This run uses the ASAP7 PDK with modified .lib files. The gates' delay, capacitance and power values were changed, so the results differ from those of the original ASAP7. The other PDK files (.lef, .gds, wire RC) are unchanged.

File: config.mk
export PLATFORM = asap7
export DESIGN_NAME = uart_cmd_parser_flat
export DESIGN_NICKNAME = d
export VERILOG_FILES = /design/src/rtl/uart_cmd_parser_pkg.sv /design/src/rtl/uart_cmd_parser_if.sv /design/src/rtl/uart_cmd_parser_rx_timeout_counter.sv /design/src/rtl/uart_cmd_parser.sv /design/src/flat_wrapper.sv
export SDC_FILE = /design/constraint.sdc
export NUM_CORES = 1
export LEC_CHECK = 0
export ABC_AREA = 0
export BUFFER_PORTS_ARGS = -buffer_cell BUFx2_ASAP7_75t_R
export CORE_MARGIN = 1
export CORE_UTILIZATION = 45
export CORNER = WC
export CTS_CLUSTER_SIZE = 28
export DETAILED_ROUTE_END_ITERATION = 10
export PLACE_DENSITY = 0.65
export RECOVER_POWER = 50
export SETUP_SLACK_MARGIN = 20.0
export SLEW_MARGIN = 5
export SYNTH_ARGS = -nofsm -noshare
export SYNTH_HDL_FRONTEND = slang
export SYNTH_HIERARCHICAL = 1
export SYNTH_MINIMUM_KEEP_SIZE = 0
export SYNTH_SLANG_ARGS = --single-unit
export WC_NLDM_LIB_FILES = /design/modified/asap7sc7p5t_AO_RVT_SS_nldm_211120.lib /design/modified/asap7sc7p5t_INVBUF_RVT_SS_nldm_220122.lib /design/modified/asap7sc7p5t_OA_RVT_SS_nldm_211120.lib /design/modified/asap7sc7p5t_SIMPLE_RVT_SS_nldm_211120.lib /design/modified/asap7sc7p5t_SEQ_RVT_SS_nldm_220123.lib
File: constraint.sdc
# times in ps, capacitances in fF
create_clock -name CLK -period 509 [get_ports CLK]
set_input_delay 0 -clock CLK [delete_from_list [all_inputs] [get_ports CLK]]
set_output_delay 0 -clock CLK [all_outputs]
set_load 1 [all_outputs]
File: src/rtl/uart_cmd_parser_pkg.sv
// Shared constants for the waveform-generator command parser: header byte,
// command codes, FSM state encoding, waveform encodings and the frame checksum.
package awg_cmd_pkg;

  localparam logic [7:0] HDR_BYTE = 8'h55;

  localparam logic [7:0] CMD_WAVE = 8'h01;
  localparam logic [7:0] CMD_FREQ = 8'h02;
  localparam logic [7:0] CMD_AMP  = 8'h03;

  typedef enum logic [2:0] {
    ST_IDLE    = 3'd0,
    ST_GET_CMD = 3'd1,
    ST_GET_PAY = 3'd2,
    ST_GET_CHK = 3'd3,
    ST_APPLY   = 3'd4
  } cmd_state_t;

  typedef enum logic [1:0] {
    WAVE_SINE     = 2'd0,
    WAVE_SQUARE   = 2'd1,
    WAVE_TRIANGLE = 2'd2,
    WAVE_SAWTOOTH = 2'd3
  } wave_sel_t;

  // XOR of the command byte and the four payload bytes.
  function automatic logic [7:0] frame_chk(input logic [7:0] cmd, input logic [31:0] pay);
    return cmd ^ pay[31:24] ^ pay[23:16] ^ pay[15:8] ^ pay[7:0];
  endfunction

endpackage

File: src/rtl/uart_cmd_parser_if.sv
// Byte stream from the UART receive stage: RX_Data is valid in the single
// cycle RX_Done_Sig is high; RX_En_Sig tells the receive stage the parser is listening.
interface uart_cmd_parser_if;
  logic       RX_Done_Sig;
  logic [7:0] RX_Data;
  logic       RX_En_Sig;

  modport master (output RX_Done_Sig, output RX_Data, input RX_En_Sig);
  modport slave  (input RX_Done_Sig, input RX_Data, output RX_En_Sig);
endinterface

File: src/rtl/uart_cmd_parser_rx_timeout_counter.sv
// Inter-byte timeout counter: cleared by Clr, counts while En, and flags
// Expired in the cycle the count sits at TIMEOUT_CYCLES-1 (a clear wins).
module rx_timeout_counter #(
  parameter int unsigned TIMEOUT_CYCLES = 2500000
) (
  input  logic CLK,
  input  logic RSTn,
  input  logic Clr,
  input  logic En,
  output logic Expired
);

  localparam int unsigned CW = (TIMEOUT_CYCLES > 2) ? $clog2(TIMEOUT_CYCLES) : 1;
  localparam logic [CW-1:0] LAST = CW'(TIMEOUT_CYCLES - 1);

  logic [CW-1:0] cnt;

  assign Expired = En && !Clr && (cnt == LAST);

  always_ff @(posedge CLK or negedge RSTn) begin
    if (!RSTn) begin
      cnt <= '0;
    end else if (Clr || Expired) begin
      cnt <= '0;
    end else if (En) begin
      cnt <= cnt + 1'b1;
    end
  end

endmodule

File: src/rtl/uart_cmd_parser.sv
// Assembles 0x55-headed command frames into waveform-generator register writes.
// Define CMD_CHECKSUM_EN to require a trailing XOR checksum byte (7-byte frames).
module uart_cmd_parser
  import awg_cmd_pkg::*;
#(
  parameter int unsigned TIMEOUT_CYCLES = 2500000,
  parameter logic [7:0]  AMP_RST        = 8'd255
) (
  input  logic                 CLK,
  input  logic                 RSTn,
  uart_cmd_parser_if.slave     rx,
  output logic [1:0]           Wave_Sel,
  output logic [31:0]          Freq_Word,
  output logic [7:0]           Amp,
  output logic                 Update_Sig,
  output logic                 Err_Sig,
  output cmd_state_t           State_Dbg
);

  cmd_state_t  state, state_nxt;
  logic [7:0]  cmd_q;
  logic [31:0] payload;
  logic [1:0]  idx;
  logic        upd_nxt, err_nxt;
  logic        wr_wave, wr_freq, wr_amp;
  logic        to_clr, to_en, to_expired;

  assign State_Dbg    = state;
  assign rx.RX_En_Sig = (state != ST_APPLY);

  // The counter only runs while a frame is partially received.
  assign to_clr = rx.RX_Done_Sig || (state == ST_IDLE);
  assign to_en  = (state == ST_GET_CMD) || (state == ST_GET_PAY) || (state == ST_GET_CHK);

  rx_timeout_counter #(.TIMEOUT_CYCLES(TIMEOUT_CYCLES)) u_timeout (
    .CLK     (CLK),
    .RSTn    (RSTn),
    .Clr     (to_clr),
    .En      (to_en),
    .Expired (to_expired)
  );

  always_ff @(posedge CLK or negedge RSTn) begin
    if (!RSTn) state <= ST_IDLE;
    else       state <= state_nxt;
  end

  always_comb begin
    state_nxt = state;
    upd_nxt   = 1'b0;
    err_nxt   = 1'b0;
    wr_wave   = 1'b0;
    wr_freq   = 1'b0;
    wr_amp    = 1'b0;
    case (state)
      ST_IDLE: begin
        if (rx.RX_Done_Sig && rx.RX_Data == HDR_BYTE) state_nxt = ST_GET_CMD;
      end
      ST_GET_CMD: begin
        if (rx.RX_Done_Sig) state_nxt = ST_GET_PAY;
        else if (to_expired) begin
          state_nxt = ST_IDLE;
          err_nxt   = 1'b1;
        end
      end
      ST_GET_PAY: begin
        if (rx.RX_Done_Sig) begin
          if (idx == 2'd3) begin
`ifdef CMD_CHECKSUM_EN
            state_nxt = ST_GET_CHK;
`else
            state_nxt = ST_APPLY;
`endif
          end
        end else if (to_expired) begin
          state_nxt = ST_IDLE;
          err_nxt   = 1'b1;
        end
      end
`ifdef CMD_CHECKSUM_EN
      ST_GET_CHK: begin
        if (rx.RX_Done_Sig) begin
          if (rx.RX_Data == frame_chk(cmd_q, payload)) begin
            state_nxt = ST_APPLY;
          end else begin
            state_nxt = ST_IDLE;
            err_nxt   = 1'b1;
          end
        end else if (to_expired) begin
          state_nxt = ST_IDLE;
          err_nxt   = 1'b1;
        end
      end
`endif
      ST_APPLY: begin
        state_nxt = ST_IDLE;
        upd_nxt   = 1'b1;
        case (cmd_q)
          CMD_WAVE: wr_wave = 1'b1;
          CMD_FREQ: wr_freq = 1'b1;
          CMD_AMP:  wr_amp  = 1'b1;
          default: begin
            upd_nxt = 1'b0;
            err_nxt = 1'b1;
          end
        endcase
      end
      default: state_nxt = ST_IDLE;
    endcase
  end

  // Payload shifts in big-endian; registers are loaded whole from it in APPLY.
  always_ff @(posedge CLK or negedge RSTn) begin
    if (!RSTn) begin
      cmd_q      <= '0;
      payload    <= '0;
      idx        <= '0;
      Wave_Sel   <= WAVE_SINE;
      Freq_Word  <= '0;
      Amp        <= AMP_RST;
      Update_Sig <= 1'b0;
      Err_Sig    <= 1'b0;
    end else begin
      Update_Sig <= upd_nxt;
      Err_Sig    <= err_nxt;
      if (state == ST_GET_CMD && rx.RX_Done_Sig) begin
        cmd_q <= rx.RX_Data;
        idx   <= '0;
      end
      if (state == ST_GET_PAY && rx.RX_Done_Sig) begin
        payload <= {payload[23:0], rx.RX_Data};
        idx     <= idx + 2'd1;
      end
      if (wr_wave) Wave_Sel  <= payload[1:0];
      if (wr_freq) Freq_Word <= payload;
      if (wr_amp)  Amp       <= payload[7:0];
    end
  end

endmodule
File: src/flat_wrapper.sv
// flat-port wrapper written by rule: the top's interface ports become plain ports
module uart_cmd_parser_flat import awg_cmd_pkg::*;
#(
  parameter int unsigned TIMEOUT_CYCLES = 2500000,
  parameter logic [7:0]  AMP_RST        = 8'd255
)
  (CLK, RSTn, Wave_Sel, Freq_Word, Amp, Update_Sig, Err_Sig, State_Dbg, rx_RX_Done_Sig, rx_RX_Data, rx_RX_En_Sig);
  uart_cmd_parser_if rx_i ();
  input  logic CLK;
  input  logic RSTn;
  output logic [1:0] Wave_Sel;
  output logic [31:0] Freq_Word;
  output logic [7:0] Amp;
  output logic Update_Sig;
  output logic Err_Sig;
  output cmd_state_t State_Dbg;
  input wire logic [$bits(rx_i.RX_Done_Sig)-1:0] rx_RX_Done_Sig;
  input wire logic [$bits(rx_i.RX_Data)-1:0] rx_RX_Data;
  output wire logic [$bits(rx_i.RX_En_Sig)-1:0] rx_RX_En_Sig;
  assign rx_i.RX_Done_Sig = rx_RX_Done_Sig;
  assign rx_i.RX_Data = rx_RX_Data;
  assign rx_RX_En_Sig = rx_i.RX_En_Sig;
  uart_cmd_parser #(.TIMEOUT_CYCLES(TIMEOUT_CYCLES), .AMP_RST(AMP_RST)) u_core (.CLK(CLK), .RSTn(RSTn), .rx(rx_i), .Wave_Sel(Wave_Sel), .Freq_Word(Freq_Word), .Amp(Amp), .Update_Sig(Update_Sig), .Err_Sig(Err_Sig), .State_Dbg(State_Dbg));
endmodule
File: asap7_excerpts/config.mk
# Excerpt of asap7/config.mk
# The design's config.mk overrides what is set with ?=.
export DONT_USE_CELLS          = *x1p*_ASAP7* *xp*_ASAP7*
export DONT_USE_CELLS          += SDF* ICG*
export PLACE_DENSITY ?= 0.60
export MIN_ROUTING_LAYER       ?= M2
export MIN_CLK_ROUTING_LAYER   ?= M4
export MAX_ROUTING_LAYER       ?= M7
File: asap7_excerpts/tech.lef
# Excerpt of asap7/lef/asap7_tech_1x_201209.lef
LAYER M2
  TYPE ROUTING ;
  DIRECTION HORIZONTAL ;
  WIDTH 0.018 ;
  PITCH 0.045 0.036 ;
END M2
LAYER M3
  TYPE ROUTING ;
  DIRECTION VERTICAL ;
  PITCH 0.036 ;
  WIDTH 0.018 ;
END M3
LAYER M4
  TYPE ROUTING ;
  DIRECTION HORIZONTAL ;
  PITCH 0.048 ;
  WIDTH 0.024 ;
END M4
LAYER M5
  TYPE ROUTING ;
  DIRECTION VERTICAL ;
  PITCH 0.048 ;
  WIDTH 0.024 ;
END M5
LAYER M6
  TYPE ROUTING ;
  DIRECTION HORIZONTAL ;
  PITCH 0.064 ;
  WIDTH 0.032 ;
END M6
LAYER M7
  TYPE ROUTING ;
  DIRECTION VERTICAL ;
  PITCH 0.064 ;
  WIDTH 0.032 ;
  TYPE ROUTING ;
  DIRECTION VERTICAL ;
END M7
# Excerpt of asap7/lef/asap7sc7p5t_28_R_1x_220121a.lef
SITE asap7sc7p5t
  CLASS CORE ;
  SIZE 0.054 BY 0.270 ;
END asap7sc7p5t
File: asap7_excerpts/setRC.tcl
# Excerpt of asap7/setRC.tcl
# kohm/um and fF/um, for estimates until the routed wires are extracted.
set_layer_rc -layer M2 -resistance 4.62311E-02 -capacitance 1.84542E-01
set_layer_rc -layer M3 -resistance 3.63251E-02 -capacitance 1.53955E-01
set_layer_rc -layer M4 -resistance 2.03083E-02 -capacitance 1.89434E-01
set_layer_rc -layer M5 -resistance 1.93005E-02 -capacitance 1.71593E-01
set_layer_rc -layer M6 -resistance 1.18619E-02 -capacitance 1.76146E-01
set_layer_rc -layer M7 -resistance 1.25311E-02 -capacitance 1.47030E-01
set_wire_rc -signal -resistance 3.23151E-02 -capacitance 1.73323E-01
set_wire_rc -clock -resistance 5.13971E-02 -capacitance 1.44549E-01
File: asap7_excerpts/modified/cells.lib
/* Modified .lib (not the original ASAP7 values) */
/* Excerpt of the modified library that the flow read. It holds, for a selection of cell families,
   the type with the most total area after synthesis of run 1. Some cells of the worst setup path
   after layout of run 1 are included. Some of that path's arcs have their delay table, with only
   the index points near the path's slews and loads. Further tables are examples, with their first
   few index points only. All files have the units and conditions of the first. Other cells,
   attributes and tables are omitted. */
/* /design/modified/asap7sc7p5t_AO_RVT_SS_nldm_211120.lib (modified) */
library (asap7sc7p5t_AO_RVT_SS_nldm_211120) {
  delay_model : table_lookup;
  capacitive_load_unit (1,ff);
  leakage_power_unit : "1pW";
  time_unit : "1ps";
  voltage_unit : "1V";
  nom_voltage : 0.63;
  lu_table_template (delay_template_7x7_x1) {
    variable_1 : input_net_transition;
    variable_2 : total_output_net_capacitance;
  }
  power_lut_template (power_template_7x7_x1) {
    variable_1 : input_transition_time;
    variable_2 : total_output_net_capacitance;
  }
  cell (AO21x1_ASAP7_75t_R) {
    area : 0.08748;
    pin (Y) {
      direction : output;
      function : "(A1 * A2) + (B)";
      max_capacitance : 46.08;
      timing () {
        related_pin : "A2";
        timing_sense : positive_unate;
        timing_type : combinational;
        cell_fall (delay_template_7x7_x1) {
          index_1 ("10, 20");
          index_2 ("1.44, 2.88");
          values ( \
            "30.2712, 37.2104", \
            "32.8031, 39.7604" \
          );
        }
      }
    }
    pin (A1) {
      direction : input;
      capacitance : 0.411605;
    }
    pin (A2) {
      direction : input;
      capacitance : 0.422602;
    }
    pin (B) {
      direction : input;
      capacitance : 0.423313;
    }
  }
  cell (AOI21x1_ASAP7_75t_R) {
    area : 0.11664;
    leakage_power () {
      value : 2134.35;
    }
    pin (Y) {
      direction : output;
      function : "(!A1 * !B) + (!A2 * !B)";
      max_capacitance : 23.04;
      internal_power () {
        related_pin : "B";
        when : "(!A1 * !A2)";
        rise_power (power_template_7x7_x1) {
          index_1 ("5, 10");
          index_2 ("0.36, 0.72, 1.44");
          values ( \
            "0.206672, 0.209202, 0.211664", \
            "0.20311, 0.204452, 0.207935" \
          );
        }
      }
    }
    pin (A1) {
      direction : input;
      capacitance : 0.82356;
    }
    pin (A2) {
      direction : input;
      capacitance : 0.708282;
    }
    pin (B) {
      direction : input;
      capacitance : 0.85308;
    }
  }
}
/* /design/modified/asap7sc7p5t_INVBUF_RVT_SS_nldm_220122.lib (modified) */
library (asap7sc7p5t_INVBUF_RVT_SS_nldm_211120) {
  lu_table_template (delay_template_7x7_x1) {
    variable_1 : input_net_transition;
    variable_2 : total_output_net_capacitance;
  }
  cell (BUFx3_ASAP7_75t_R) {
    area : 0.08748;
    leakage_power () {
      value : 2149.93;
    }
    pin (Y) {
      direction : output;
      function : "A";
      max_capacitance : 92.16;
      timing () {
        related_pin : "A";
        timing_sense : positive_unate;
        timing_type : combinational;
        cell_rise (delay_template_7x7_x1) {
          index_1 ("5, 10, 20");
          index_2 ("1.44, 2.88, 5.76");
          values ( \
            "20.9639, 24.6257, 31.1161", \
            "22.6833, 26.3294, 32.8324", \
            "26.3288, 29.9508, 36.4447" \
          );
        }
      }
    }
    pin (A) {
      direction : input;
      capacitance : 0.464289;
    }
  }
  cell (INVx1_ASAP7_75t_R) {
    area : 0.04374;
    leakage_power () {
      value : 657.657;
    }
    pin (Y) {
      direction : output;
      function : "!A";
      max_capacitance : 46.08;
      timing () {
        related_pin : "A";
        timing_sense : negative_unate;
        timing_type : combinational;
        cell_rise (delay_template_7x7_x1) {
          index_1 ("5, 10");
          index_2 ("0.72, 1.44, 2.88");
          values ( \
            "11.6252, 17.1093, 27.9381", \
            "13.6954, 19.2174, 30.0586" \
          );
        }
      }
    }
    pin (A) {
      direction : input;
      capacitance : 0.474588;
    }
  }
}
/* /design/modified/asap7sc7p5t_OA_RVT_SS_nldm_211120.lib (modified) */
library (asap7sc7p5t_OA_RVT_SS_nldm_211120) {
  lu_table_template (delay_template_7x7_x1) {
    variable_1 : input_net_transition;
    variable_2 : total_output_net_capacitance;
  }
  power_lut_template (power_template_7x7_x1) {
    variable_1 : input_transition_time;
    variable_2 : total_output_net_capacitance;
  }
  cell (OA21x2_ASAP7_75t_R) {
    area : 0.10206;
    leakage_power () {
      value : 2221.16;
    }
    pin (Y) {
      direction : output;
      function : "(A1 * B) + (A2 * B)";
      max_capacitance : 92.16;
      timing () {
        related_pin : "A2";
        timing_sense : positive_unate;
        timing_type : combinational;
        cell_fall (delay_template_7x7_x1) {
          index_1 ("40, 80, 160");
          index_2 ("1.44, 2.88");
          values ( \
            "35.3014, 39.3086", \
            "43.1904, 47.3482", \
            "53.6037, 58.0176" \
          );
        }
      }
      internal_power () {
        related_pin : "B";
        when : "(!A1 * A2)";
        rise_power (power_template_7x7_x1) {
          index_1 ("5, 10");
          index_2 ("1.44, 2.88");
          values ( \
            "0.101864, 0.106339", \
            "0.100439, 0.104756" \
          );
        }
      }
    }
    pin (A1) {
      direction : input;
      capacitance : 0.492485;
    }
    pin (A2) {
      direction : input;
      capacitance : 0.521207;
    }
    pin (B) {
      direction : input;
      capacitance : 0.510344;
    }
  }
}
/* /design/modified/asap7sc7p5t_SIMPLE_RVT_SS_nldm_211120.lib (modified) */
library (asap7sc7p5t_SIMPLE_RVT_SS_nldm_211120) {
  lu_table_template (delay_template_7x7_x1) {
    variable_1 : input_net_transition;
    variable_2 : total_output_net_capacitance;
  }
  cell (AND2x2_ASAP7_75t_R) {
    area : 0.08748;
    leakage_power () {
      value : 2190.71;
    }
    pin (Y) {
      direction : output;
      function : "(A * B)";
      max_capacitance : 92.16;
      timing () {
        related_pin : "B";
        timing_sense : positive_unate;
        timing_type : combinational;
        cell_fall (delay_template_7x7_x1) {
          index_1 ("20, 40, 80");
          index_2 ("1.44, 2.88");
          values ( \
            "24.6073, 28.0389", \
            "29.8642, 33.2329", \
            "37.9974, 41.6755" \
          );
        }
      }
    }
    pin (A) {
      direction : input;
      capacitance : 0.349047;
    }
    pin (B) {
      direction : input;
      capacitance : 0.382503;
    }
  }
  cell (NAND2x1_ASAP7_75t_R) {
    area : 0.08748;
    leakage_power () {
      value : 1570.65;
    }
    pin (Y) {
      direction : output;
      function : "(!A) + (!B)";
      max_capacitance : 46.08;
      timing () {
        related_pin : "A";
        timing_sense : negative_unate;
        timing_type : combinational;
        cell_rise (delay_template_7x7_x1) {
          index_1 ("5, 10, 20");
          index_2 ("0.72, 1.44");
          values ( \
            "16.002, 21.076", \
            "17.7597, 22.8772", \
            "21.5415, 26.628" \
          );
        }
      }
    }
    pin (A) {
      direction : input;
      capacitance : 0.860156;
    }
    pin (B) {
      direction : input;
      capacitance : 0.859733;
    }
  }
  cell (NOR2x1_ASAP7_75t_R) {
    area : 0.08748;
    leakage_power () {
      value : 2015.27;
    }
    pin (Y) {
      direction : output;
      function : "(!A * !B)";
      max_capacitance : 46.08;
      timing () {
        related_pin : "B";
        timing_sense : negative_unate;
        timing_type : combinational;
        cell_rise (delay_template_7x7_x1) {
          index_1 ("20, 40, 80");
          index_2 ("2.88, 5.76");
          values ( \
            "35.5205, 56.8322", \
            "42.8739, 64.1666", \
            "55.0559, 79.2556" \
          );
        }
      }
    }
    pin (A) {
      direction : input;
      capacitance : 0.73336;
    }
    pin (B) {
      direction : input;
      capacitance : 0.74541;
    }
  }
  cell (NOR3x1_ASAP7_75t_R) {
    area : 0.16038;
    pin (Y) {
      direction : output;
      function : "(!A * !B * !C)";
      max_capacitance : 46.08;
      timing () {
        related_pin : "B";
        timing_sense : negative_unate;
        timing_type : combinational;
        cell_fall (delay_template_7x7_x1) {
          index_1 ("80, 160, 320");
          index_2 ("0.72, 1.44");
          values ( \
            "41.8688, 48.7811", \
            "58.5598, 67.8918", \
            "83.7887, 96.4147" \
          );
        }
      }
    }
    pin (A) {
      direction : input;
      capacitance : 0.964587;
    }
    pin (B) {
      direction : input;
      capacitance : 0.935025;
    }
    pin (C) {
      direction : input;
      capacitance : 0.899831;
    }
  }
  cell (OR3x1_ASAP7_75t_R) {
    area : 0.08748;
    leakage_power () {
      value : 1454.11;
    }
    pin (Y) {
      direction : output;
      function : "(A) + (B) + (C)";
      max_capacitance : 46.08;
    }
    pin (A) {
      direction : input;
      capacitance : 0.472294;
    }
    pin (B) {
      direction : input;
      capacitance : 0.439377;
    }
    pin (C) {
      direction : input;
      capacitance : 0.439825;
    }
  }
  cell (OR4x1_ASAP7_75t_R) {
    area : 0.10206;
    pin (Y) {
      direction : output;
      function : "(A) + (B) + (C) + (D)";
      max_capacitance : 46.08;
      timing () {
        related_pin : "B";
        timing_sense : positive_unate;
        timing_type : combinational;
        cell_rise (delay_template_7x7_x1) {
          index_1 ("80, 160");
          index_2 ("11.52, 23.04");
          values ( \
            "76.7095, 128.248", \
            "84.3857, 136.036" \
          );
        }
      }
    }
    pin (A) {
      direction : input;
      capacitance : 0.47643;
    }
    pin (B) {
      direction : input;
      capacitance : 0.438497;
    }
    pin (C) {
      direction : input;
      capacitance : 0.435034;
    }
    pin (D) {
      direction : input;
      capacitance : 0.451454;
    }
  }
  cell (TIEHIx1_ASAP7_75t_R) {
    area : 0.04374;
    leakage_power () {
      value : 1.00438;
    }
    pin (H) {
      direction : output;
      function : "1";
    }
  }
  cell (XOR2x2_ASAP7_75t_R) {
    area : 0.16038;
    leakage_power () {
      value : 5036.04;
    }
    pin (Y) {
      direction : output;
      function : "(A * !B) + (!A * B)";
      max_capacitance : 92.16;
      timing () {
        related_pin : "A";
        timing_sense : positive_unate;
        timing_type : combinational;
        when : "!B";
        cell_rise (delay_template_7x7_x1) {
          index_1 ("5, 10");
          index_2 ("1.44, 2.88, 5.76");
          values ( \
            "22.6776, 26.8692, 34.0913", \
            "23.6776, 27.8602, 35.0772" \
          );
        }
      }
    }
    pin (A) {
      direction : input;
      capacitance : 0.626969;
    }
    pin (B) {
      direction : input;
      capacitance : 0.666855;
    }
  }
}
/* /design/modified/asap7sc7p5t_SEQ_RVT_SS_nldm_220123.lib (modified) */
library (asap7sc7p5t_SEQ_RVT_SS_nldm_220123) {
  lu_table_template (delay_template_7x7) {
    variable_1 : input_net_transition;
    variable_2 : total_output_net_capacitance;
  }
  power_lut_template (passive_power_template_7x1) {
    variable_1 : input_transition_time;
  }
  cell (DFFASRHQNx1_ASAP7_75t_R) {
    area : 0.37908;
    leakage_power () {
      value : 5245.75;
    }
    pin (QN) {
      direction : output;
      function : "IQN";
      max_capacitance : 46.08;
      timing () {
        related_pin : "CLK";
        timing_sense : non_unate;
        timing_type : rising_edge;
        cell_fall (delay_template_7x7) {
          index_1 ("10, 20, 40, 80");
          index_2 ("5.76, 11.52");
          values ( \
            "82.0859, 103.342", \
            "84.4857, 105.729", \
            "88.9707, 110.237", \
            "96.1688, 117.438" \
          );
        }
      }
    }
    pin (CLK) {
      direction : input;
      capacitance : 0.286428;
      internal_power () {
        when : "(!D * !RESETN * !SETN * !QN)";
        rise_power (passive_power_template_7x1) {
          index_1 ("5, 10");
          values ( \
            "0.161324, 0.160129" \
          );
        }
      }
    }
    pin (D) {
      direction : input;
      capacitance : 0.348355;
    }
    pin (RESETN) {
      direction : input;
      capacitance : 0.464657;
    }
    pin (SETN) {
      direction : input;
      capacitance : 0.677431;
    }
    ff (IQN,IQNN) {
      clear : "!SETN";
      clocked_on : "CLK";
      next_state : "!D";
      preset : "!RESETN";
    }
  }
}
# results with the modified .lib
* Use of the excerpt's cells after synthesis of run 1 *
cells by type
  cell type         count  area of all instances (um^2)
  DFFASRHQNx1       111    42.078
  AOI21x1           58     6.765
  OA21x2            45     4.593
  AND2x2            38     3.324
  INVx1             59     2.581
  BUFx3             29     2.537
  NAND2x1           21     1.837
  AO21x1            20     1.750
  NOR2x1            16     1.400
  OR3x1             16     1.400
  XOR2x2            7      1.123
  OR4x1             10     1.021
  NOR3x1            3      0.481
  TIEHIx1           2      0.087
  other types (16)  96     10.075
  total             531    81.050

* Worst setup path after layout of run 1, arc by arc *
With extracted wires. A load is pins plus wire; the timer also models wire resistance, so a delay can differ from the table's value at that load.

start of the path
  kind = flip-flop to flip-flop
  launch clock arrival = 85.4 ps

arc by arc
  cell type    arc      edges       wire delay to the input (ps)  slew at the input (ps)  output load (fF)  cell delay (ps)  arrival at the output (ps)
  DFFASRHQNx1  CLK->QN  rise->fall  0.0                           33.5                    6.06              88.4             173.9
  AND2x2       B->Y     fall->fall  0.4                           59.6                    2.80              37.1             211.4
  AO21x1       A2->Y    fall->fall  0.1                           17.0                    1.82              33.8             245.3
  NOR2x1       B->Y     fall->rise  0.1                           24.0                    5.53              56.3             301.7
  OR4x1        B->Y     rise->rise  0.4                           101.4                   15.49             95.0             397.2
  NOR3x1       B->Y     rise->fall  2.9                           165.5                   0.65              58.5             458.6
  OA21x2       A2->Y    fall->fall  0.1                           54.6                    0.41              35.3             493.9

end of the path
  arrival time = 493.9 ps
  data required time = 590.5 ps
  slack = 96.6 ps

# results with the modified .lib
==> results_dict.tcl, run 1 <==
set metrics [dict create \
    cts_tree "done" \
    final_antenna_net_count 0 \
    drive_gt1_share_pct 32.5 \
    ir_worst_vdd_mv 1.57 \
    worst-path-buf-inv 0 \
    root_buffer "BUFx4" \
    grt_pass1_vias 4861 \
    p_leak_nw 1010 \
    port_buffers 58 \
    clock_skew_ps 5.93 \
    synth_sequential_area_ratio_pct 51.9 \
    initial_core_util_pct 45.7 \
    critPathArrivalTime_ps 494 \
    synthTopCellsByArea "DFFASRHQNx1 52%, AOI21x1 8.3%, OA21x2 5.7%" \
    fin_crit_sh_pct 81.0 \
    grt_pass1_wl_mm 2.41 \
    vias 5157 \
    rsz0062_at_grt "false" \
    clockBufferDepth 2 \
    fin_nets 699 \
    antenna_cells 0 \
    startpoint_type "flop" \
    synthCells 531 \
    grt_max_degree 57 \
    setup_viol 0 \
    num_rows 49 \
    post_cts.repair.setup_buffers 0 \
    total_power_mw 0.400 \
    slew_headroom_pct 18.0 \
    wl_mm 1.45 \
    critPathTopFamily "simple AND/OR/NAND/NOR gates" \
    place.gp.congestion 0.551 \
    slowest_stage "OR4x1" \
    dpl.hpwl_um 979 \
    max_stage_delay_ps 95 \
    timing.max_cap.violations 0 \
    syn_avg_cell_area_um2 0.153 \
    syn_to_final_growth_pct 13.2 \
    ys_async_sr_fraction_pct 100 \
    core_um2 177 \
    first_iter_violations 159 \
    holdCritPathClass "in -> reg" \
    final_max_slew_viol_count 0 \
    cp_max_fo 18 \
    synth_cell_type_count 30 \
    netlist.area_leader.share_pct 51.9 \
    yosys_warnings 34 \
    drtPass1Iterations 3 \
    hold_violations 0 \
    status "finished clean" \
    fmax_mhz 2420 \
    htree_levels 3 \
    ys.flop_type "DFFASRHQNx1" \
    routed_via_density 6.53 \
    crit_path_end_kind "flop" \
    cellPowerDensity_nw_per_um2 4360 \
    clkSinkCount 111 \
    io_pins 59 \
    fin_setup_tns_ps 0 \
    numCtsBuffers 9 \
    worst_pin_slew_ps 262 \
    dieArea_um2 238 \
    ys_ff_latch 111 \
    grt_overflow 0 \
    clk_latency_ps 87 \
    synth.cell_area_um2 81.1 \
    required_ps 591 \
    die_w_um 15.4 \
    yosys.area.top_type "DFFASRHQNx1" \
    drc 0 \
    worstSetupPathType "reg -> reg" \
    fin_crit_ps 412 \
    grtUsageTotal_pct 7.64 \
    path_cells "AND2x2 > AO21x1 > NOR2x1 > OR4x1 > NOR3x1 > OA21x2" \
    clk_pin_slew_ps 33 \
    die_h_um 15.4 \
    post_drt_wl_per_cell_um 1.84 \
]
repair_timing:
action	in CTS	in global routing
setup endpoints to repair	0	0
endpoints found under the hold margin	75	0
hold buffers	39	0
gates resized for setup	0	0
cell usage in the layout (no fill, tap or decap), types with 2 or more instances in the layout:
master	instances
OR2x2	5
BUFx2	99
OR3x1	16
OR5x1	7
OA211x2	7
AO21x1	20
INVx1	59
AND4x1	5
OR4x1	10
BUFx8	2
INVx3	3
OAI21x1	13
NAND2x1	21
TIEHIx1	111
AOI21x1	58
AND2x2	38
OA21x2	45
BUFx3	4
DFFASRHQNx1	111
NOR3x1	3
NOR2x1	16
AND5x1	3
XOR2x2	7
BUFx4	9
AND3x1	14
cell usage after synthesis, types with 3 or more instances:
| cell type | count |
|---|---|
| AND2x2 | 38 |
| AND3x1 | 14 |
| AND4x1 | 5 |
| AND5x1 | 3 |
| AO21x1 | 20 |
| AOI21x1 | 58 |
| BUFx2 | 24 |
| BUFx3 | 29 |
| BUFx6f | 10 |
| DFFASRHQNx1 | 111 |
| INVx1 | 59 |
| NAND2x1 | 21 |
| NOR2x1 | 16 |
| NOR3x1 | 3 |
| OA211x2 | 7 |
| OA21x2 | 45 |
| OAI21x1 | 13 |
| OR2x2 | 5 |
| OR3x1 | 16 |
| OR4x1 | 10 |
| OR5x1 | 7 |
| XOR2x2 | 7 |
metal layers:
layer,up-vias,wire length (um),global-route usage (%)
M7,-,0,0
M6,0,0,0
M5,0,32,1.91
M4,36,97,1.83
M3,244,734,15.5
M2,2959,585,18.1
M1,1918,-,-
cell families after synthesis:
logic type / count (synthesis) / synth area share (%)
buf+inv: 126 / 10.7
simple gates: 140 / 16.3
other cells: 2 / 0.108
flops: 111 / 51.9
compound gates: 144 / 19.3
xor+xnor: 8 / 1.58
through the flow:
stage | utilization (%) | worst slack (ps) | instances | cell area (um^2) | hold WS, ps
2_1_floorplan | - | 115 | 640 | 85.8 | -27.8
3_3_place_gp | 49.3 | 116 | 736 | 87.4 | 40.3
3_5_place_dp | 49.3 | 108 | 736 | 87.4 | 40.8
4_1_cts | 51.8 | 104 | 790 | 91.8 | 1.46
5_1_grt | 51.8 | 84.3 | 790 | 91.8 | 0.0887
6_report | 51.8 | 96.6 | 790 | 91.8 | 4.19
layout make-up:
| class | instances | area [um^2] |
|---|---|---|
| fillers | 944 | 85.4 |
| flip-flops and latches | 111 | 42.1 |
| multi-input cells | 292 | 30.2 |
| repair buffers | 102 | 7.49 |
| tie cells | 111 | 4.86 |
| well taps | 98 | 2.86 |
| inverters | 61 | 2.73 |
| clock buffers | 12 | 1.34 |
| clock inverters | 3 | 0.219 |
registers in the layout, summed over array words and instances (netlist names):
register              cells
u_core/cmd_q              8
u_core/Amp                8
u_core/u_timeout/cnt     22
u_core/payload           32
u_core/Err_Sig            1
u_core/Update_Sig         1
u_core/idx                2
u_core/Freq_Word         32
u_core/Wave_Sel           2
u_core/State_Dbg          3
worst reg2reg max path: cells and delay by family, from the launching register on:
kind	cells	stage delay, ps
simple gates	4	251
flops	1	88
compound gates	2	69
power by group:
part	internal, mW	total (mW)	switching [mW]	leakage [nW]
clock network	0.0285	0.0762	0.0477	20.0
registers	0.155	0.201	0.0449	305
logic	0.0605	0.123	0.0617	683
total	0.244	0.400	0.154	1010
final timing paths:
| path | startpoint | to | slack, ps | depth (start not counted) |
|---|---|---|---|---|
| min reg2reg | u_core/payload[28] | u_core/Freq_Word[28] | 51 | 1 |
| max | u_core/State_Dbg[1] | u_core/u_timeout/cnt[18] | 97 | 6 |
| max reg2reg | u_core/State_Dbg[1] | u_core/u_timeout/cnt[18] | 97 | 6 |
| max in group asynchronous | RSTn | u_core/cmd_q[0] | 373 | 5 |
| min | rx_RX_Data[7] | u_core/State_Dbg[0] | 4 | 6 |
| min in group asynchronous | RSTn | u_core/Amp[0] | 28 | 5 |
Note: power is estimated with default switching activity, not from simulation.
==> run 2: changes to the inputs <==
==> constraint.sdc (replaced) <==
# times in ps, capacitances in fF
create_clock -name CLK -period 420 [get_ports CLK]
set_input_delay 0 -clock CLK [delete_from_list [all_inputs] [get_ports CLK]]
set_output_delay 0 -clock CLK [all_outputs]
set_load 1 [all_outputs]
# results with the modified .lib
==> run 2 against run 1 <==
  * Non-clock buffer count increased by 3
  * Cell area rose by 0.17%
  * Worst hold slack better by 3.6 ps
  * Critical path depth unchanged
  * Clock power is 19% higher
  * Sequential share of layout area fell by 0.080 points
  * First-iteration DRC count grew 19%
  * Largest cell class unchanged
==> results_dict.tcl, run 2 (synthesis gave the netlist of run 1 again) <==
set metrics [dict create \
    critPathArrivalTime_ps 438 \
    ir_worst_vdd_mv 1.93 \
    cts_tree "done" \
    worst-path-buf-inv 0 \
    die_h_um 15.4 \
    fin_setup_tns_ps 0 \
    combPwrFrac_pct 30.8 \
    post_cts.repair.setup_buffers 0 \
    antenna_cells 0 \
    post_drt_wl_per_cell_um 1.83 \
    r2r_start "u_core/State_Dbg[0]" \
    place.gp.congestion 0.559 \
    reg2reg_to "u_core/u_timeout/cnt[11]" \
    clk_latency_ps 87 \
    clockBufferDepth 2 \
    die_w_um 15.4 \
    timing.max_cap.violations 0 \
    grt_pass1_wl_mm 2.38 \
    vias 5163 \
    fin_crit_sh_pct 88.2 \
    fmax_mhz 2700 \
    num_rows 49 \
    holdCritStartpoint "rx_RX_Done_Sig" \
    dpl.hpwl_um 974 \
    r2r_slack_ps 50 \
    slew_headroom_pct 8.29 \
    startpoint_type "flop" \
    total_power_mw 0.483 \
    slowest_stage "OR4x1" \
    worstSetupPathType "reg -> reg" \
    final_cell_mix "111 x DFFASRHQNx1, 111 x TIEHIx1, 101 x BUFx2, 59 x INVx1, 58 x AOI21x1" \
    wl_mm 1.45 \
    core_um2 177 \
    required_ps 487 \
    io_pins 59 \
    fillers 948 \
    grt_pass1_vias 4759 \
    p_clk_share_pct 18.8 \
    htree_levels 3 \
    root_buffer "BUFx4" \
    multi_input_area_um2 30.2 \
    r2r_cells 6 \
    syn_to_final_growth_pct 13.4 \
    first_iter_violations 189 \
    internal_power_mw 0.295 \
    clock_skew_ps 5.46 \
    final_max_slew_viol_count 0 \
    p_leak_nw 1010 \
    routed_via_density 6.52 \
    setup_viol 0 \
    grtUsageTotal_pct 7.57 \
    fin_crit_ps 370 \
    worst_path_most_repeated_cell "AND2x2" \
    grt_overflow 0 \
    cp_max_fo 18 \
    p_switching_mw 0.188 \
    status "finished clean" \
    seqCellArea_um2 42.1 \
    clk_pin_slew_ps 36 \
    worst_pin_slew_ps 293 \
    holdCritPathClass "in -> reg" \
    hold_violations 0 \
    power_frac_seq_pct 50.4 \
    crit_path_end_kind "flop" \
    largestRegisters "u_core/Freq_Word (32), u_core/payload (32), u_core/u_timeout/cnt (22)" \
    hold_end "u_core/idx[0]" \
    clkSinkCount 111 \
    max_stage_delay_ps 94 \
    final_antenna_net_count 0 \
    dieArea_um2 238 \
    drc 0 \
    rsz0062_at_grt "false" \
    cellPowerDensity_nw_per_um2 5260 \
    initial_core_util_pct 45.7 \
    hold_depth 4 \
    path_cells "NAND2x1 > AND2x2 > NOR2x1 > OR4x1 > XOR2x2 > AND2x2" \
    critPathTopFamily "simple AND/OR/NAND/NOR gates" \
    grt_max_degree 61 \
    drtPass1Iterations 3 \
    fin_nets 702 \
    drive_gt1_share_pct 32.7 \
    port_buffers 58 \
    numCtsBuffers 9 \
    switching_share_pct 38.8 \
]
-- run 2: area by class of cell --
cell class / count / share of cell area (%)
timing repair buffer: 105 / 8.41
sequential: 111 / 45.8
tie: 111 / 5.28
multi-input combinational: 292 / 32.8
inverter: 61 / 2.97
clock inverter: 2 / 0.190
tap: 98 / 3.11
clock buffer: 12 / 1.43
-- run 2: layer usage --
layer / routed length (um) / GRT usage, % / share of wire [%]
M7: 0 / 0 / 0
M6: 0 / 0 / 0
M5: 31 / 2.10 / 2.1
M4: 92 / 1.81 / 6.3
M3: 737 / 15.2 / 51
M2: 590 / 18.0 / 41
-- run 2: how the worst max path moves through the flow --
| stage | slack (ps) | to | cells past startpoint | from |
|---|---|---|---|---|
| floorplan | 26 | u_core/u_timeout/cnt[16] | 11 | u_core/State_Dbg[1] |
| global placement | 67 | u_core/u_timeout/cnt[11] | 6 | u_core/State_Dbg[1] |
| detailed placement | 57 | u_core/u_timeout/cnt[18] | 6 | u_core/State_Dbg[1] |
| CTS | 51 | u_core/u_timeout/cnt[11] | 6 | u_core/State_Dbg[1] |
| global route | 37 | u_core/u_timeout/cnt[11] | 6 | u_core/State_Dbg[1] |
| finish | 50 | u_core/u_timeout/cnt[11] | 6 | u_core/State_Dbg[0] |
-- run 2: through the flow --
stage	hold WS (ps)	instances	setup slack (ps)	utilization, %	instance area [um^2]
CTS	2.84	792	50.8	51.9	92.0
detailed placement	33.7	738	56.8	49.4	87.6
floorplan	-27.8	640	25.8	-	85.8
finish	7.76	792	49.6	51.9	91.9
global route	0.833	792	36.8	51.9	91.9
global placement	34.4	738	66.9	49.4	87.6
-- run 2: power groups by stage --
stage	clock, mW	sequential (mW)	combinational [mW]
after floorplan	0	0.232	0.148
after CTS	0.0926	0.243	0.149
after detailed placement	0	0.247	0.135
after global routing	0.0993	0.248	0.160
final	0.0910	0.244	0.149
after global placement	0	0.246	0.133
-- run 2: repair_timing --
item / in CTS / in global routing
hold endpoints to repair: 49 / 0
gates resized for setup: 0 / 0
hold buffers: 40 / 0
-- run 2: worst register-to-register path, delay by kind of cell (launching register included) --
family,cells,stage delay [ps]
and+or+nand+nor,5,209
DFF,1,89
xor gates and xnor gates,1,54
